### src/rtl/mips_pkg.sv
// Shared types and constants for the MIPS core's bus bridges.
package mips_pkg;

  typedef enum logic [1:0] {
    StIdle,
    StIssue,
    StDone
  } bridge_state_e;

  localparam logic [31:0] TIMEOUT_FILL = 32'hDEAD_BEEF;
  localparam logic [3:0]  BE_WORD      = 4'hF;

endpackage

### src/rtl/mips_data_bus_bridge_if.sv
// Waitrequest-style shared memory bus between a bridge (master) and memory (slave).
interface mips_data_bus_bridge_if;

  logic [31:0] bus_address;
  logic        bus_read;
  logic        bus_write;
  logic [3:0]  bus_byteenable;
  logic [31:0] bus_writedata;
  logic [31:0] bus_readdata;
  logic        bus_waitrequest;

  modport master (
    output bus_address,
    output bus_read,
    output bus_write,
    output bus_byteenable,
    output bus_writedata,
    input  bus_readdata,
    input  bus_waitrequest
  );

  modport slave (
    input  bus_address,
    input  bus_read,
    input  bus_write,
    input  bus_byteenable,
    input  bus_writedata,
    output bus_readdata,
    output bus_waitrequest
  );

endinterface

### src/rtl/mips_wait_timer.sv
// Wait-cycle counter with synchronous clear; expired_o flags the last allowed count.
module mips_wait_timer #(
  parameter int unsigned Limit = 256,
  parameter int unsigned CntW  = 9
) (
  input  logic clk_i,
  input  logic rst_i,
  input  logic clr_i,
  input  logic en_i,
  output logic expired_o
);

  logic [CntW-1:0] cnt_q;

  always_ff @(posedge clk_i) begin
    if (rst_i || clr_i) begin
      cnt_q <= '0;
    end else if (en_i) begin
      cnt_q <= cnt_q + 1'b1;
    end
  end

  assign expired_o = (cnt_q == CntW'(Limit - 1));

endmodule

### src/rtl/mips_data_bus_bridge.sv
// Turns the core's level-style LW/SW requests into one registered waitrequest bus
// transaction, stalling the core until it completes, aborts or is rejected.
module mips_data_bus_bridge
  import mips_pkg::*;
#(
  parameter int unsigned TIMEOUT_CYCLES = 256,
  parameter int unsigned CNT_W          = 9
) (
  input  logic                          clk,
  input  logic                          reset,
  input  logic                          cpu_read,
  input  logic                          cpu_write,
  input  logic [31:0]                   cpu_addr,
  input  logic [31:0]                   cpu_wdata,
  output logic [31:0]                   cpu_rdata,
  output logic                          cpu_stall,
  mips_data_bus_bridge_if.master        bus_io,
  output logic                          err_misaligned,
  output logic                          err_timeout
);

  bridge_state_e state_q;
  logic [31:0]   addr_q, wdata_q, rdata_q;
  logic          rd_q, wr_q, err_mis_q, err_to_q;
  logic [3:0]    be_q;
  logic          req, expired;

  assign req = cpu_read | cpu_write;

  mips_wait_timer #(
    .Limit (TIMEOUT_CYCLES),
    .CntW  (CNT_W)
  ) u_wait_timer (
    .clk_i     (clk),
    .rst_i     (reset),
    .clr_i     (state_q != StIssue),
    .en_i      ((state_q == StIssue) && bus_io.bus_waitrequest),
    .expired_o (expired)
  );

  always_ff @(posedge clk) begin
    if (reset) begin
      state_q   <= StIdle;
      addr_q    <= '0;
      wdata_q   <= '0;
      rdata_q   <= '0;
      rd_q      <= 1'b0;
      wr_q      <= 1'b0;
      be_q      <= '0;
      err_mis_q <= 1'b0;
      err_to_q  <= 1'b0;
    end else begin
      case (state_q)
        StIdle: begin
          if (req) begin
            if (cpu_addr[1:0] != 2'b00) begin
              err_mis_q <= 1'b1;
              rdata_q   <= '0;
              state_q   <= StDone;
            end else begin
              // Write wins when both strobes are high.
              addr_q  <= cpu_addr;
              wdata_q <= cpu_write ? cpu_wdata : '0;
              wr_q    <= cpu_write;
              rd_q    <= ~cpu_write;
              be_q    <= BE_WORD;
              state_q <= StIssue;
            end
          end
        end
        StIssue: begin
          if (!bus_io.bus_waitrequest) begin
            rdata_q <= rd_q ? bus_io.bus_readdata : '0;
            rd_q    <= 1'b0;
            wr_q    <= 1'b0;
            be_q    <= '0;
            state_q <= StDone;
          end else if (expired) begin
            rdata_q  <= TIMEOUT_FILL;
            err_to_q <= 1'b1;
            rd_q     <= 1'b0;
            wr_q     <= 1'b0;
            be_q     <= '0;
            state_q  <= StDone;
          end
        end
        StDone:  state_q <= StIdle;
        default: state_q <= StIdle;
      endcase
    end
  end

  assign cpu_stall = ((state_q == StIdle) && req) || (state_q == StIssue);
  assign cpu_rdata = rdata_q;

  assign bus_io.bus_address    = addr_q;
  assign bus_io.bus_read       = rd_q;
  assign bus_io.bus_write      = wr_q;
  assign bus_io.bus_byteenable = be_q;
  assign bus_io.bus_writedata  = wdata_q;

  assign err_misaligned = err_mis_q;
  assign err_timeout    = err_to_q;

endmodule

### src/flat_wrapper.sv
// flat-port wrapper written by rule: the top's interface ports become plain ports
module mips_data_bus_bridge_flat import mips_pkg::*;
#(
  parameter int unsigned TIMEOUT_CYCLES = 256,
  parameter int unsigned CNT_W          = 9
)
  (clk, reset, cpu_read, cpu_write, cpu_addr, cpu_wdata, cpu_rdata, cpu_stall, err_misaligned, err_timeout, bus_io_bus_address, bus_io_bus_read, bus_io_bus_write, bus_io_bus_byteenable, bus_io_bus_writedata, bus_io_bus_readdata, bus_io_bus_waitrequest);
  mips_data_bus_bridge_if bus_io_i ();
  input  logic clk;
  input  logic reset;
  input  logic cpu_read;
  input  logic cpu_write;
  input  logic [31:0] cpu_addr;
  input  logic [31:0] cpu_wdata;
  output logic [31:0] cpu_rdata;
  output logic cpu_stall;
  output logic err_misaligned;
  output logic err_timeout;
  output wire logic [$bits(bus_io_i.bus_address)-1:0] bus_io_bus_address;
  output wire logic [$bits(bus_io_i.bus_read)-1:0] bus_io_bus_read;
  output wire logic [$bits(bus_io_i.bus_write)-1:0] bus_io_bus_write;
  output wire logic [$bits(bus_io_i.bus_byteenable)-1:0] bus_io_bus_byteenable;
  output wire logic [$bits(bus_io_i.bus_writedata)-1:0] bus_io_bus_writedata;
  input wire logic [$bits(bus_io_i.bus_readdata)-1:0] bus_io_bus_readdata;
  input wire logic [$bits(bus_io_i.bus_waitrequest)-1:0] bus_io_bus_waitrequest;
  assign bus_io_bus_address = bus_io_i.bus_address;
  assign bus_io_bus_read = bus_io_i.bus_read;
  assign bus_io_bus_write = bus_io_i.bus_write;
  assign bus_io_bus_byteenable = bus_io_i.bus_byteenable;
  assign bus_io_bus_writedata = bus_io_i.bus_writedata;
  assign bus_io_i.bus_readdata = bus_io_bus_readdata;
  assign bus_io_i.bus_waitrequest = bus_io_bus_waitrequest;
  mips_data_bus_bridge #(.TIMEOUT_CYCLES(TIMEOUT_CYCLES), .CNT_W(CNT_W)) u_core (.clk(clk), .reset(reset), .cpu_read(cpu_read), .cpu_write(cpu_write), .cpu_addr(cpu_addr), .cpu_wdata(cpu_wdata), .cpu_rdata(cpu_rdata), .cpu_stall(cpu_stall), .bus_io(bus_io_i), .err_misaligned(err_misaligned), .err_timeout(err_timeout));
endmodule
### config.mk
export PLATFORM = asap7
export DESIGN_NAME = mips_data_bus_bridge_flat
export DESIGN_NICKNAME = d
export VERILOG_FILES = /design/src/rtl/mips_pkg.sv /design/src/rtl/mips_data_bus_bridge_if.sv /design/src/rtl/mips_wait_timer.sv /design/src/rtl/mips_data_bus_bridge.sv /design/src/flat_wrapper.sv
export SDC_FILE = /design/constraint.sdc
export NUM_CORES = 1
export LEC_CHECK = 0
export BUFFER_PORTS_ARGS = -buffer_cell BUFx2_ASAP7_75t_R
export CAP_MARGIN = 20
export CORE_ASPECT_RATIO = 1.4
export CORE_UTILIZATION = 45
export CORNER = BC
export DETAILED_ROUTE_END_ITERATION = 12
export GPL_ROUTABILITY_DRIVEN = 1
export PLACE_DENSITY = 0.71
export SYNTH_ARGS = -nofsm -noshare
export SYNTH_HDL_FRONTEND = slang
export SYNTH_SLANG_ARGS = --single-unit
### constraint.sdc
# times in ps, capacitances in fF
create_clock -name clk -period 300 [get_ports clk]
set_clock_uncertainty 10 [all_clocks]
set_input_delay 15 -clock clk [delete_from_list [all_inputs] [get_ports clk]]
set_output_delay 15 -clock clk [all_outputs]
set_load 5 [all_outputs]
### asap7_excerpts/config.mk
# Some lines of asap7/config.mk
# The design's config.mk overrides what is set with ?=.
export DONT_USE_CELLS          = *x1p*_ASAP7* *xp*_ASAP7*
export DONT_USE_CELLS          += SDF* ICG*
export MIN_ROUTING_LAYER       ?= M2
export MIN_CLK_ROUTING_LAYER   ?= M4
export MAX_ROUTING_LAYER       ?= M7
### asap7_excerpts/tech.lef
# Some lines of asap7/lef/asap7_tech_1x_201209.lef
LAYER M2
  TYPE ROUTING ;
  DIRECTION HORIZONTAL ;
  WIDTH 0.018 ;
  PITCH 0.045 0.036 ;
END M2
LAYER M3
  TYPE ROUTING ;
  DIRECTION VERTICAL ;
  PITCH 0.036 ;
  WIDTH 0.018 ;
END M3
LAYER M4
  TYPE ROUTING ;
  DIRECTION HORIZONTAL ;
  PITCH 0.048 ;
  WIDTH 0.024 ;
END M4
LAYER M5
  TYPE ROUTING ;
  DIRECTION VERTICAL ;
  PITCH 0.048 ;
  WIDTH 0.024 ;
END M5
LAYER M6
  TYPE ROUTING ;
  DIRECTION HORIZONTAL ;
  PITCH 0.064 ;
  WIDTH 0.032 ;
END M6
LAYER M7
  TYPE ROUTING ;
  DIRECTION VERTICAL ;
  PITCH 0.064 ;
  WIDTH 0.032 ;
  TYPE ROUTING ;
  DIRECTION VERTICAL ;
END M7
# Some lines of asap7/lef/asap7sc7p5t_28_R_1x_220121a.lef
SITE asap7sc7p5t
  CLASS CORE ;
  SIZE 0.054 BY 0.270 ;
END asap7sc7p5t
### asap7_excerpts/setRC.tcl
# Some lines of asap7/setRC.tcl
# kohm/um and fF/um, for estimates until the routed wires are extracted.
set_layer_rc -layer M2 -resistance 4.62311E-02 -capacitance 1.84542E-01
set_layer_rc -layer M3 -resistance 3.63251E-02 -capacitance 1.53955E-01
set_layer_rc -layer M4 -resistance 2.03083E-02 -capacitance 1.89434E-01
set_layer_rc -layer M5 -resistance 1.93005E-02 -capacitance 1.71593E-01
set_layer_rc -layer M6 -resistance 1.18619E-02 -capacitance 1.76146E-01
set_layer_rc -layer M7 -resistance 1.25311E-02 -capacitance 1.47030E-01
set_wire_rc -signal -resistance 3.23151E-02 -capacitance 1.73323E-01
set_wire_rc -clock -resistance 5.13971E-02 -capacitance 1.44549E-01
### asap7_excerpts/cells.lib
/* An excerpt, not the whole library; the values are those that the flow read. Cells: for some kinds
   of gate, the type with the most instances after synthesis of run 1. It also covers part of the
   worst setup path after layout of run 1. Some of that path's arcs have their delay table, with
   only the index points near the path's slews and loads. Of an arc's conditions, only those that
   set its delay on the path are kept. Units and nominal conditions, the same in each file, are
   given once. Everything else is left out. */
/* asap7/lib/NLDM/asap7sc7p5t_AO_RVT_FF_nldm_211120.lib.gz */
library (asap7sc7p5t_AO_RVT_FF_nldm_211120) {
  delay_model : table_lookup;
  capacitive_load_unit (1,ff);
  leakage_power_unit : "1pW";
  time_unit : "1ps";
  voltage_unit : "1V";
  input_threshold_pct_fall : 50;
  input_threshold_pct_rise : 50;
  nom_temperature : 0;
  nom_voltage : 0.77;
  output_threshold_pct_fall : 50;
  output_threshold_pct_rise : 50;
  slew_lower_threshold_pct_fall : 10;
  slew_lower_threshold_pct_rise : 10;
  slew_upper_threshold_pct_fall : 90;
  slew_upper_threshold_pct_rise : 90;
  operating_conditions (PVT_0P77V_0C) {
    process : 1;
    temperature : 0;
    voltage : 0.77;
  }
  lu_table_template (delay_template_7x7_x1) {
    variable_1 : input_net_transition;
    variable_2 : total_output_net_capacitance;
  }
  cell (AO22x1_ASAP7_75t_R) {
    area : 0.13122;
    leakage_power () {
      value : 71.8776;
    }
    pin (Y) {
      direction : output;
      function : "(A1 * A2) + (B1 * B2)";
      max_capacitance : 46.08;
    }
    pin (A1) {
      direction : input;
      capacitance : 0.415121;
    }
    pin (A2) {
      direction : input;
      capacitance : 0.451093;
    }
    pin (B1) {
      direction : input;
      capacitance : 0.439486;
    }
    pin (B2) {
      direction : input;
      capacitance : 0.466129;
    }
  }
  cell (AOI221x1_ASAP7_75t_R) {
    area : 0.20412;
    pin (Y) {
      direction : output;
      function : "(!A1 * !B1 * !C) + (!A1 * !B2 * !C) + (!A2 * !B1 * !C) + (!A2 * !B2 * !C)";
      max_capacitance : 46.08;
      timing () {
        related_pin : "A2";
        timing_sense : negative_unate;
        timing_type : combinational;
        when : "(A1 * B1 * !B2 * !C)";
        cell_rise (delay_template_7x7_x1) {
          index_1 ("10, 20");
          index_2 ("0.72, 1.44, 2.88");
          values ( \
            "11.7199, 14.4896, 19.9626", \
            "13.447, 16.3875, 21.8924" \
          );
        }
      }
    }
    pin (A1) {
      direction : input;
      capacitance : 0.975663;
    }
    pin (A2) {
      direction : input;
      capacitance : 0.929709;
    }
    pin (B1) {
      direction : input;
      capacitance : 0.978058;
    }
    pin (B2) {
      direction : input;
      capacitance : 0.937198;
    }
    pin (C) {
      direction : input;
      capacitance : 0.953341;
    }
  }
}
/* asap7/lib/NLDM/asap7sc7p5t_INVBUF_RVT_FF_nldm_220122.lib.gz */
library (asap7sc7p5t_INVBUF_RVT_FF_nldm_211120) {
  lu_table_template (delay_template_7x7_x1) {
    variable_1 : input_net_transition;
    variable_2 : total_output_net_capacitance;
  }
  cell (BUFx2_ASAP7_75t_R) {
    area : 0.0729;
    leakage_power () {
      value : 86.9786;
    }
    pin (Y) {
      direction : output;
      function : "A";
      max_capacitance : 92.16;
      timing () {
        related_pin : "A";
        timing_sense : positive_unate;
        timing_type : combinational;
        cell_rise (delay_template_7x7_x1) {
          index_1 ("20, 40, 80");
          index_2 ("1.44, 2.88, 5.76");
          values ( \
            "17.1077, 19.4002, 23.4934", \
            "20.8177, 23.184, 27.2907", \
            "25.6039, 28.1015, 32.3042" \
          );
        }
      }
    }
    pin (A) {
      direction : input;
      capacitance : 0.577042;
    }
  }
  cell (BUFx3_ASAP7_75t_R) {
    area : 0.08748;
    pin (Y) {
      direction : output;
      function : "A";
      max_capacitance : 92.16;
      timing () {
        related_pin : "A";
        timing_sense : positive_unate;
        timing_type : combinational;
        cell_fall (delay_template_7x7_x1) {
          index_1 ("80, 160");
          index_2 ("2.88, 5.76, 11.52");
          values ( \
            "29.7985, 32.795, 37.8172", \
            "38.8452, 42.1467, 47.4446" \
          );
        }
      }
    }
    pin (A) {
      direction : input;
      capacitance : 0.693513;
    }
  }
  cell (INVx1_ASAP7_75t_R) {
    area : 0.04374;
    leakage_power () {
      value : 32.6162;
    }
    pin (Y) {
      direction : output;
      function : "!A";
      max_capacitance : 46.08;
    }
    pin (A) {
      direction : input;
      capacitance : 0.683716;
    }
  }
}
/* asap7/lib/NLDM/asap7sc7p5t_SIMPLE_RVT_FF_nldm_211120.lib.gz */
library (asap7sc7p5t_SIMPLE_RVT_FF_nldm_250407) {
  lu_table_template (delay_template_7x7) {
    variable_1 : input_net_transition;
    variable_2 : total_output_net_capacitance;
  }
  cell (AND2x2_ASAP7_75t_R) {
    area : 0.08748;
    cell_leakage_power : 91.3895;
    leakage_power () {
      value : 91.3895;
    }
    pin (Y) {
      direction : output;
      function : "(A * B)";
      max_capacitance : 92.16;
    }
    pin (A) {
      direction : input;
      capacitance : 0.565527;
    }
    pin (B) {
      direction : input;
      capacitance : 0.577011;
    }
  }
  cell (OR4x1_ASAP7_75t_R) {
    area : 0.10206;
    pin (Y) {
      direction : output;
      function : "(A) + (B) + (C) + (D)";
      max_capacitance : 46.08;
      timing () {
        related_pin : "B";
        timing_sense : positive_unate;
        timing_type : combinational;
        cell_fall (delay_template_7x7) {
          index_1 ("20, 40, 80");
          index_2 ("1.44, 2.88, 5.76");
          values ( \
            "29.6945, 34.3977, 42.3257", \
            "33.656, 38.4304, 46.4657", \
            "39.7957, 44.6894, 52.8877" \
          );
        }
      }
    }
    pin (A) {
      direction : input;
      capacitance : 0.65693;
    }
    pin (B) {
      direction : input;
      capacitance : 0.613645;
    }
    pin (C) {
      direction : input;
      capacitance : 0.612334;
    }
    pin (D) {
      direction : input;
      capacitance : 0.630443;
    }
  }
  cell (OR5x1_ASAP7_75t_R) {
    area : 0.11664;
    pin (Y) {
      direction : output;
      function : "(A) + (B) + (C) + (D) + (E)";
      max_capacitance : 46.08;
      timing () {
        related_pin : "E";
        timing_sense : positive_unate;
        timing_type : combinational;
        cell_fall (delay_template_7x7) {
          index_1 ("20, 40");
          index_2 ("1.44, 2.88, 5.76, 11.52");
          values ( \
            "36.968, 42.1233, 50.6051, 65.3382", \
            "39.3605, 44.5211, 53.0345, 67.7755" \
          );
        }
      }
    }
    pin (A) {
      direction : input;
      capacitance : 0.56734;
    }
    pin (B) {
      direction : input;
      capacitance : 0.522478;
    }
    pin (C) {
      direction : input;
      capacitance : 0.520474;
    }
    pin (D) {
      direction : input;
      capacitance : 0.52088;
    }
    pin (E) {
      direction : input;
      capacitance : 0.561649;
    }
  }
}
/* asap7/lib/NLDM/asap7sc7p5t_SEQ_RVT_FF_nldm_220123.lib */
library (asap7sc7p5t_SEQ_RVT_FF_nldm_220123) {
  lu_table_template (delay_template_7x7) {
    variable_1 : input_net_transition;
    variable_2 : total_output_net_capacitance;
  }
  cell (DFFHQNx1_ASAP7_75t_R) {
    area : 0.2916;
    leakage_power () {
      value : 150.698;
    }
    pin (QN) {
      direction : output;
      function : "IQN";
      max_capacitance : 46.08;
      timing () {
        related_pin : "CLK";
        timing_sense : non_unate;
        timing_type : rising_edge;
        cell_fall (delay_template_7x7) {
          index_1 ("20, 40");
          index_2 ("2.88, 5.76, 11.52");
          values ( \
            "45.8049, 54.6668, 69.46", \
            "49.7248, 58.5865, 73.3693" \
          );
        }
      }
    }
    pin (CLK) {
      direction : input;
      capacitance : 0.52201;
    }
    pin (D) {
      direction : input;
      capacitance : 0.62135;
    }
    ff (IQN,IQNN) {
      clocked_on : "CLK";
      next_state : "!D";
    }
  }
}
-- Word-level counts from Yosys, hierarchy flattened
Index checks and enable logic that the tools add are counted.
- bits in registers: 115
- output and inout port bits: 105
- word-level logic and storage cells: 59
- $add $sub $neg: 1
- eq/ne operators: 7
- multiplexer cells: 25
- bitwise operators: 3
- reductions and logical operators: 13
- operator list (operator ; count):
    two-way mux 32 bit ; 6
    case mux 32 bit (2 select lines) ; 1
    two-way mux 4 bit ; 4
    adder 9 x 1 -> 9 bit, second input constant ; 1
    equality test 9 x 8 -> 1 bit, second input constant ; 1
    AND reduction 3 bit ; 3
    two-way mux 2 bit ; 4
    case mux 4 bit (2 select lines) ; 1
    AND reduction 4 bit ; 2
    two-way mux 1 bit ; 6
    inequality test 2 x 1 -> 1 bit, second input constant ; 3
    case mux 1 bit (2 select lines) ; 2
    case mux 2 bit (2 select lines) ; 1
    nonzero test 2 bit ; 2
    inequality test 3 x 2 -> 1 bit, second input constant ; 1
    equality test 2 x 1 -> 1 bit, second input constant ; 1
    logical AND 1 bit ; 2
    zero test 2 bit ; 1
    logical OR 1 bit ; 2
    inequality test 2 bit, second input constant ; 1
    NOT 1 bit ; 2
    AND reduction 2 bit ; 1
    bitwise OR 1 bit ; 1

-- Longest topological paths before layout
Gate-level depths: netlist of run 1.
- depth in word-level cells: 4
- mapped depth: 7
- depth with buffers taken out: 4

-- By module
A second synthesis of run 1 with hierarchy kept.
- cell total of the unflattened synthesis: 562
- area total of the unflattened synthesis: 73.060 µm²
- by module, submodules not included (module ; times used ; cells an instance ; area each (µm²) ; sequential area each (µm²)):
    mips_data_bus_bridge ; 1 ; 518 ; 67.097 ; 30.035
    mips_wait_timer ; 1 ; 44 ; 5.963 ; 2.624

-- Worst setup path before layout of run 1
Ideal clock, no wire load.
- path type: register to register
- from: reg u_core.u_wait_timer.cnt_q[3]
- to: reg u_core.rdata_q[14] (netlist: u_core.cpu_rdata[14])
- setup time: 9.2 ps
- data arrival time: 191.4 ps
- slack: 89.3 ps
- stages on the path, launching flop included: 6
- buffers on the path: 1
- period minus slack after synthesis: 210.7 ps
- path through: DFFHQNx1 OR4x1 OR5x1 AO21x2 BUFx6f AO32x1
- word-level cells in the longest chain between the ends: 3
- RTL lines (what ; line ; source):
    start: declaration ; mips_wait_timer.sv:13 ; logic [CntW-1:0] cnt_q;
    start signal: assignment ; mips_wait_timer.sv:19 ; cnt_q <= cnt_q + 1'b1;
    equality test 9 x 8 -> 1 bit ; mips_wait_timer.sv:23 ; assign expired_o = (cnt_q == CntW'(Limit - 1));
    inequality test 3 x 2 -> 1 bit (no source line) ; - ;
    AND reduction 4 bit (no source line) ; - ;
    end signal: assignment ; mips_data_bus_bridge.sv:73 ; rdata_q <= rd_q ? bus_io.bus_readdata : '0;
    end: declaration ; mips_data_bus_bridge.sv:23 ; logic [31:0] addr_q, wdata_q, rdata_q;
Every way passes these cells.
A chain may end at the register's enable or synchronous reset.

-- Final worst setup path of run 1
- from: reg u_core.u_wait_timer.cnt_q[3]
- to: reg u_core.rdata_q[9] (netlist: u_core.cpu_rdata[9])
The elaborated chain is that of the path after synthesis.

-- Cells and area after synthesis of run 1, for the excerpt's cell types
- instances and area (cell type ; count ; area of all instances (µm²)):
    INVx1 ; 113 ; 4.943
    DFFHQNx1 ; 112 ; 32.659
    AND2x2 ; 36 ; 3.149
    BUFx2 ; 34 ; 2.479
    AO22x1 ; 32 ; 4.199
    AOI221x1 ; 25 ; 5.103
    OR5x1 ; 4 ; 0.467
    OR4x1 ; 3 ; 0.306
    BUFx3 ; 2 ; 0.175
    other types (23) ; 147 ; 15.192
    all cells ; 508 ; 68.672

-- Cell delays on the worst setup path of the routed design of run 1
Extracted parasitics: loads include the wires, and delays are computed at the effective capacitance, not at the whole load.
- path type: register to register
- launch clock arrival: 50.9 ps
- arc by arc (cell type ; arc ; transitions ; input wire delay (ps) ; slew at the input (ps) ; fanout ; load (fF) ; arc delay (ps)):
    DFFHQNx1 ; CLK -> QN ; rise -> fall ; 0.0 ; 25.1 ; 4 ; 3.77 ; 49.4
    OR4x1 ; B -> Y ; fall -> fall ; 0.2 ; 29.9 ; 5 ; 3.62 ; 38.3
    OR5x1 ; E -> Y ; fall -> fall ; 0.3 ; 25.5 ; 5 ; 4.37 ; 47.0
    AO21x2 ; A1 -> Y ; fall -> fall ; 0.4 ; 31.7 ; 26 ; 25.58 ; 48.3
    BUFx3 ; A -> Y ; fall -> fall ; 14.0 ; 85.5 ; 7 ; 7.82 ; 34.9
    AOI221x1 ; A2 -> Y ; fall -> rise ; 0.5 ; 19.1 ; 1 ; 0.82 ; 13.7
    BUFx2 ; A -> Y ; rise -> rise ; 0.1 ; 25.8 ; 1 ; 0.87 ; 17.2
- data arrival time: 315.2 ps
- data required time: 334.1 ps
- slack: 18.9 ps

==> summary.md, run 1 <==
| Metric | Value |
|---|---|
| Synth unique cells | 32 |
| Most frequent cells after synthesis | 113 x INVx1, 112 x DFFHQNx1, 36 x AND2x2, 34 x BUFx2 |
| CP Data Required Time | 334 ps |
| First-pass GRT wire length | 2740 um |
| Synth area leader | DFFHQNx1 |
| M3 Wirelength | 960 um |
| Tot Pwr | 1.28 mW |
| Clk slew on worst S/H paths | 25 ps |
| Die area | 207 sq um |
| Worst Path Buf+Inv | 2 |
| Slew Limit Fails | 0 |
| Skew-Pair Late Insertion Delay | 51 ps |
| Post-Syn Instances | 508 |
| Vias in the first global route | 5918 |
| CTS tree | built |
| Final HPWL DP | 1170 um |
| Wl on M2 | 624 um |
| RSZ-0062 raised after global routing | no |
| Final min period | 281 ps |
| Delay of the slowest cell on the worst path | 49 ps |
| Critical path endpoint category | flop |
| Crit-path cells | OR4x1 -> OR5x1 -> AO21x2 -> BUFx3 -> AOI221x1 -> BUFx2 |
| FF+latch count, synth | 112 |
| IO buf count | 205 |
| Total CTS buffers | 9 |
| Antenna Diode Count | 0 |
| Clock tree buffer depth | 2 |
| Period utilisation layout | 0.937 |
| Htree depth | 3 |
| CP top delay family | simple AND/OR/NAND/NOR gates |
| Slew at the pin closest to its max-slew limit | 131 ps |
| Core area | 148 sq um |
| Share of cells above drive strength 1 | 0.625 |
| Clk root buf | BUFx4 |
| Setup TNS | 0 ps |
| Warnings, synthesis | 1 |
| Area delta synth->final | 54.2% |
| Seq/Total Area, Yosys | 0.476 |
| WL per Instance | 1.75 um |
| Nets | 1057 |
| DR DRC count | 0 |
| Total wire length | 1870 um |
| Max Cap Viol | 0 |
| Ys flop type | DFFHQNx1 |
| Most common cell in the synthesized netlist | INVx1 |
| Avg Inst Size Synth | 0.135 sq um |
| Largest net degree at the start of global routing | 51 |
| # clock sinks | 112 |
| Peak VDD IR | 5.22 mV |
| Cts hold-fix bufs | 163 |
| Final GP Congestion | 0.555 |
| Row count | 53 |
| Synth area leaders | DFFHQNx1 48%, AOI221x1 7.4%, INVx1 7.2% |
| Syn nets | 609 |
| Via density | 5.94 |
| Yosys top cell area share | 0.476 |
| Die W | 12.4 um |
| Outcome | completed |
| FFs w/ async S/R, synth | 0 |
| Antenna-violating nets left | 0 |
| Post-CTS Setup Bufs | 0 |
| Crit-path max FO | 26 |
| Setup violators final | 0 |
| DR iter-0 viols | 125 |
| Slew headroom | 0.591 |
| FILL cells | 657 |
| Power Dens Cells | 12100 mW/mm^2 |
| DRT Pass-1 Iters | 4 |
| M4 routed WL | 178 um |
| Fmax | 3560 MHz |
| Final core utilization | 0.714 |
| Hold Path Class | input port to flop |
| Worst path slowest cell | DFFHQNx1 |
| Final Hold Viols | 0 |
| Post-CTS sizing | 0 |
| Crit path DAT | 315 ps |
| Static leakage | 65.2 nW |
| Startpoint Class | flop |
| Mapped Area | 68.7 sq um |
| Die Y | 16.6 um |
| GRT Overall Usage | 0.101 |
| Vias post-DR | 6335 |
| Setup Crit Path Kind | flop to flop |
| Hold WS | 1.89 ps |
| Congestion Overflow GR | 0 |
| Effective utilization at floorplan | 0.463 |
| I/O Pins | 206 |
final timing paths:
kind | start | to | slack [ps] | cells past startpoint
worst max-delay path | u_core.u_wait_timer.cnt_q[3] | u_core.cpu_rdata[9] | 19 | 6
worst min-delay path | cpu_wdata[29] | u_core.bus_io.bus_writedata[29] | 2 | 5
worst max register to register | u_core.u_wait_timer.cnt_q[3] | u_core.cpu_rdata[9] | 19 | 6
worst min register to register | u_core.u_wait_timer.cnt_q[5] | u_core.u_wait_timer.cnt_q[5] | 27 | 1
logic make-up (layout without fill, tap and decap cells):
logic type | count (synthesis) | count (layout) | share of synthesized area
simple gates | 124 | 124 | 0.162
xor+xnor | 2 | 2 | 0.00467
compound gates | 117 | 117 | 0.241
buf+inv | 153 | 605 | 0.117
flops | 112 | 112 | 0.476
stage by stage:
| step | setup WS [ps] | instances | cell area [sq um] |
|---|---|---|---|
| after floorplan | 89.3 | 508 | 68.7 |
| after CTS | 28.3 | 967 | 98.7 |
| after detailed placement | 47.7 | 789 | 84.5 |
| final | 18.9 | 1066 | 106 |
| after global routing | 16.3 | 1066 | 106 |
| after global placement | 50.1 | 789 | 84.5 |
metal layers:
| metal | vias to the layer above | share of wire | GRT usage |
|---|---|---|---|
| M1 | 2566 | - | - |
| M2 | 3246 | 0.33 | 0.208 |
| M3 | 394 | 0.51 | 0.205 |
| M4 | 129 | 0.095 | 0.0364 |
| M5 | 0 | 0.055 | 0.0439 |
| M6 | 0 | 0 | 0 |
| M7 | - | 0 | 0 |
power by group:
part	internal [mW]	switching, mW
Sequential	0.602	0.0162
Clock	0.171	0.196
Combinational	0.146	0.151
area by class of cell:
cell class / instances / area [sq um] / share of cell area
repair buffers: 476 / 34.8 / 0.329
flip-flops and latches: 112 / 32.7 / 0.308
multi-input cells: 243 / 28.0 / 0.264
inverters: 114 / 5.00 / 0.0472
well taps: 106 / 3.09 / 0.0292
clock buffers: 12 / 1.82 / 0.0172
clock inverters: 3 / 0.539 / 0.00509
registers in the layout (all words and copies together), names as in the netlist:
signal,count
u_core.bus_io.bus_address,32
u_core.bus_io.bus_byteenable,1
u_core.bus_io.bus_read,1
u_core.bus_io.bus_write,1
u_core.bus_io.bus_writedata,32
u_core.cpu_rdata,32
u_core.err_misaligned,1
u_core.err_timeout,1
u_core.state_q,2
u_core.u_wait_timer.cnt_q,9
worst reg2reg max path: stages (launching register included):
cell and delay, ps:
DFFHQNx1 49, OR4x1 38, OR5x1 47, AO21x2 49, BUFx3 49, AOI221x1 14, BUFx2 17
layout by cell type (no fill, tap or decap), types with 5 or more instances in the layout:
cell type and instances:
DFFHQNx1 112, BUFx2 467, INVx1 113, AND3x1 10, AO32x1 8, BUFx4 9, NAND2x1 26, OA211x2 31
AO22x1 32, BUFx3 9, AND2x2 36, AO21x1 5, OR2x2 32, AOI221x1 25
(Power assumes the default switching activity.)
==> run 2: changes to the inputs <==
==> constraint.sdc (replaced) <==
# times in ps, capacitances in fF
create_clock -name clk -period 349 [get_ports clk]
set_clock_uncertainty 10 [all_clocks]
set_input_delay 17.45 -clock clk [delete_from_list [all_inputs] [get_ports clk]]
set_output_delay 17.45 -clock clk [all_outputs]
set_load 5 [all_outputs]
==> run 2 against run 1 <==
Maximum frequency rose by 5.8%. Critical endpoint is now u_core.cpu_rdata[8]. Global-route usage barely moved. Highest routed layer unchanged. Final area decreased by 4.2%. Final cell count down 5.8%.
==> summary.md, run 2 (same netlist as run 1, synthesis figures left out) <==
| Metric | Value |
|---|---|
| Setup Crit Path Kind | flop to flop (unchanged) |
| Total CTS buffers | 9 (unchanged) |
| Core area | 148 sq um (unchanged) |
| Crit-path max FO | 32 (was 26) |
| Slew at the pin closest to its max-slew limit | 161 ps (was 131 ps) |
| Max Cap Viol | 0 (unchanged) |
| Skew-Pair Late Insertion Delay | 51 ps (about the same) |
| Setup violators final | 0 (unchanged) |
| RSZ-0062 raised after global routing | no (unchanged) |
| Setup TNS | 0 ps (unchanged) |
| Final GP Congestion | 0.547 (was 0.555) |
| Crit path DAT | 307 ps (was 315 ps) |
| Static leakage | 61.7 nW (was 65.2 nW) |
| DRT Pass-1 Iters | 4 (unchanged) |
| Fmax | 3760 MHz (was 3560 MHz) |
| Critical path endpoint category | flop (unchanged) |
| Commonest non-fill, non-tap cell in the layout | BUFx2 (unchanged) |
| Post-CTS sizing | 0 (unchanged) |
| CP Data Required Time | 390 ps (was 334 ps) |
| Htree depth | 3 (unchanged) |
| Wl on M2 | 599 um (was 624 um) |
| GRT Overall Usage | 0.101 (about the same) |
| Startpoint Class | flop (unchanged) |
| Via density | 6.02 (was 5.94) |
| Antenna-violating nets left | 0 (unchanged) |
| M3 Wirelength | 888 um (was 960 um) |
| Die W | 12.4 um (unchanged) |
| Post-layout instance count excluding filler cells | 1004 (was 1066) |
| DR iter-0 viols | 70 (was 125) |
| WL per Instance | 1.77 um (was 1.75 um) |
| Peak VDD IR | 4.63 mV (was 5.22 mV) |
| Vias post-DR | 6043 (was 6335) |
| Cells after DPL | 785 (was 789) |
| Outcome | completed (unchanged) |
| Vias in the first global route | 5969 (was 5918) |
| Share of cells above drive strength 1 | 0.599 (was 0.625) |
| Slew headroom | 0.497 (was 0.591) |
| Die area | 207 sq um (unchanged) |
| Effective utilization at floorplan | 0.463 (unchanged) |
| Largest net degree at the start of global routing | 67 (was 51) |
| Nets | 994 (was 1057) |
| Area delta synth->final | 47.8% (was 54.2%) |
| Clk root buf | BUFx4 (unchanged) |
| # clock sinks | 112 (unchanged) |
| Most frequent cells in the layout | 408 x BUFx2, 113 x INVx1, 112 x DFFHQNx1 (was 467 x BUFx2, 113 x INVx1, 112 x DFFHQNx1) |
| IO buf count | 205 (unchanged) |
| Antenna Diode Count | 0 (unchanged) |
| M4 routed WL | 175 um (was 178 um) |
| Period utilisation layout | 0.761 (was 0.937) |
| Post-CTS Setup Bufs | 0 (unchanged) |
| Total wire length | 1780 um (was 1870 um) |
| Congestion Overflow GR | 0 (unchanged) |
| I/O Pins | 206 (unchanged) |
| Final min period | 266 ps (was 281 ps) |
| Clk slew on worst S/H paths | 25 ps (about the same) |
| Final HPWL DP | 1130 um (was 1170 um) |
| First-pass GRT wire length | 2760 um (was 2740 um) |
| Power Dens Cells | 10600 mW/mm^2 (was 12100 mW/mm^2) |
| DR DRC count | 0 (unchanged) |
| Clock tree buffer depth | 2 (unchanged) |
| Hold Path Class | input port to flop (unchanged) |
| CTS tree | built (unchanged) |
| Slew Limit Fails | 0 (unchanged) |
| Cts hold-fix bufs | 162 (was 163) |
| Top Layer Used | M5 (unchanged) |
| Final Hold Viols | 0 (unchanged) |
| Row count | 53 (unchanged) |
| Die Y | 16.6 um (unchanged) |
run 2: cell types whose count changed in the layout (fill, tap and decap cells not counted):
| cell | previous run | this run |
|---|---|---|
| INVx5 | 1 | 0 |
| BUFx12 | 2 | 1 |
| BUFx3 | 9 | 4 |
| CKINVDCx6p67 | 0 | 1 |
| BUFx6f | 0 | 1 |
| INVx3 | 0 | 2 |
| BUFx2 | 467 | 408 |
run 2: path summary, 6_finish.rpt:
| kind | start | end | slack (ps) | depth (start not counted) |
|---|---|---|---|---|
| setup / recovery | u_core.u_wait_timer.cnt_q[3] | u_core.cpu_rdata[8] | 83 | 5 |
| hold / removal | cpu_wdata[13] | u_core.bus_io.bus_writedata[13] | 1 | 5 |
| setup reg to reg | u_core.u_wait_timer.cnt_q[3] | u_core.cpu_rdata[8] | 83 | 5 |
| hold reg to reg | u_core.u_wait_timer.cnt_q[5] | u_core.u_wait_timer.cnt_q[5] | 27 | 1 |
run 2: power by group:
group / total (mW) / internal, mW / leakage [nW] / switching (mW)
Clock: 0.308 / 0.132 / 1.78 / 0.176
Combinational: 0.236 / 0.111 / 41.6 / 0.125
Sequential: 0.531 / 0.518 / 18.3 / 0.0138
run 2: metrics by stage:
stage	hold WS (ps)	util	area (sq um)	total power [mW]	setup WS [ps]
finish	1.42	0.684	101	1.08	83.3
global route	0.314	0.684	101	1.10	77.3
CTS	-14.3	0.664	98.5	1.07	88.4
detailed placement	22.1	0.567	84.2	0.741	98.8
global placement	21.8	0.567	84.2	0.740	101
floorplan	10.1	-	68.7	0.683	138
run 2: metal layers:
| layer | track usage | vias to the layer above |
|---|---|---|
| M1 | - | 2441 |
| M2 | 0.203 | 3105 |
| M3 | 0.209 | 380 |
| M4 | 0.0353 | 117 |
| M5 | 0.0478 | 0 |
| M6 | 0 | 0 |
| M7 | 0 | - |
run 2: layout make-up:
type | count | area [sq um]
multi-input cells | 243 | 28.0
clock buffers | 11 | 1.59
fillers | 689 | 46.9
well taps | 106 | 3.09
clock inverters | 5 | 0.933
flip-flops and latches | 112 | 32.7
repair buffers | 413 | 30.2
inverters | 114 | 5.00
run 2: worst max-delay path, stage by stage (launching register included):
cell and delay, ps:
DFFHQNx1 50, OR4x1 38, OR5x1 47, AO21x2 57, AO32x1 38, BUFx2 14
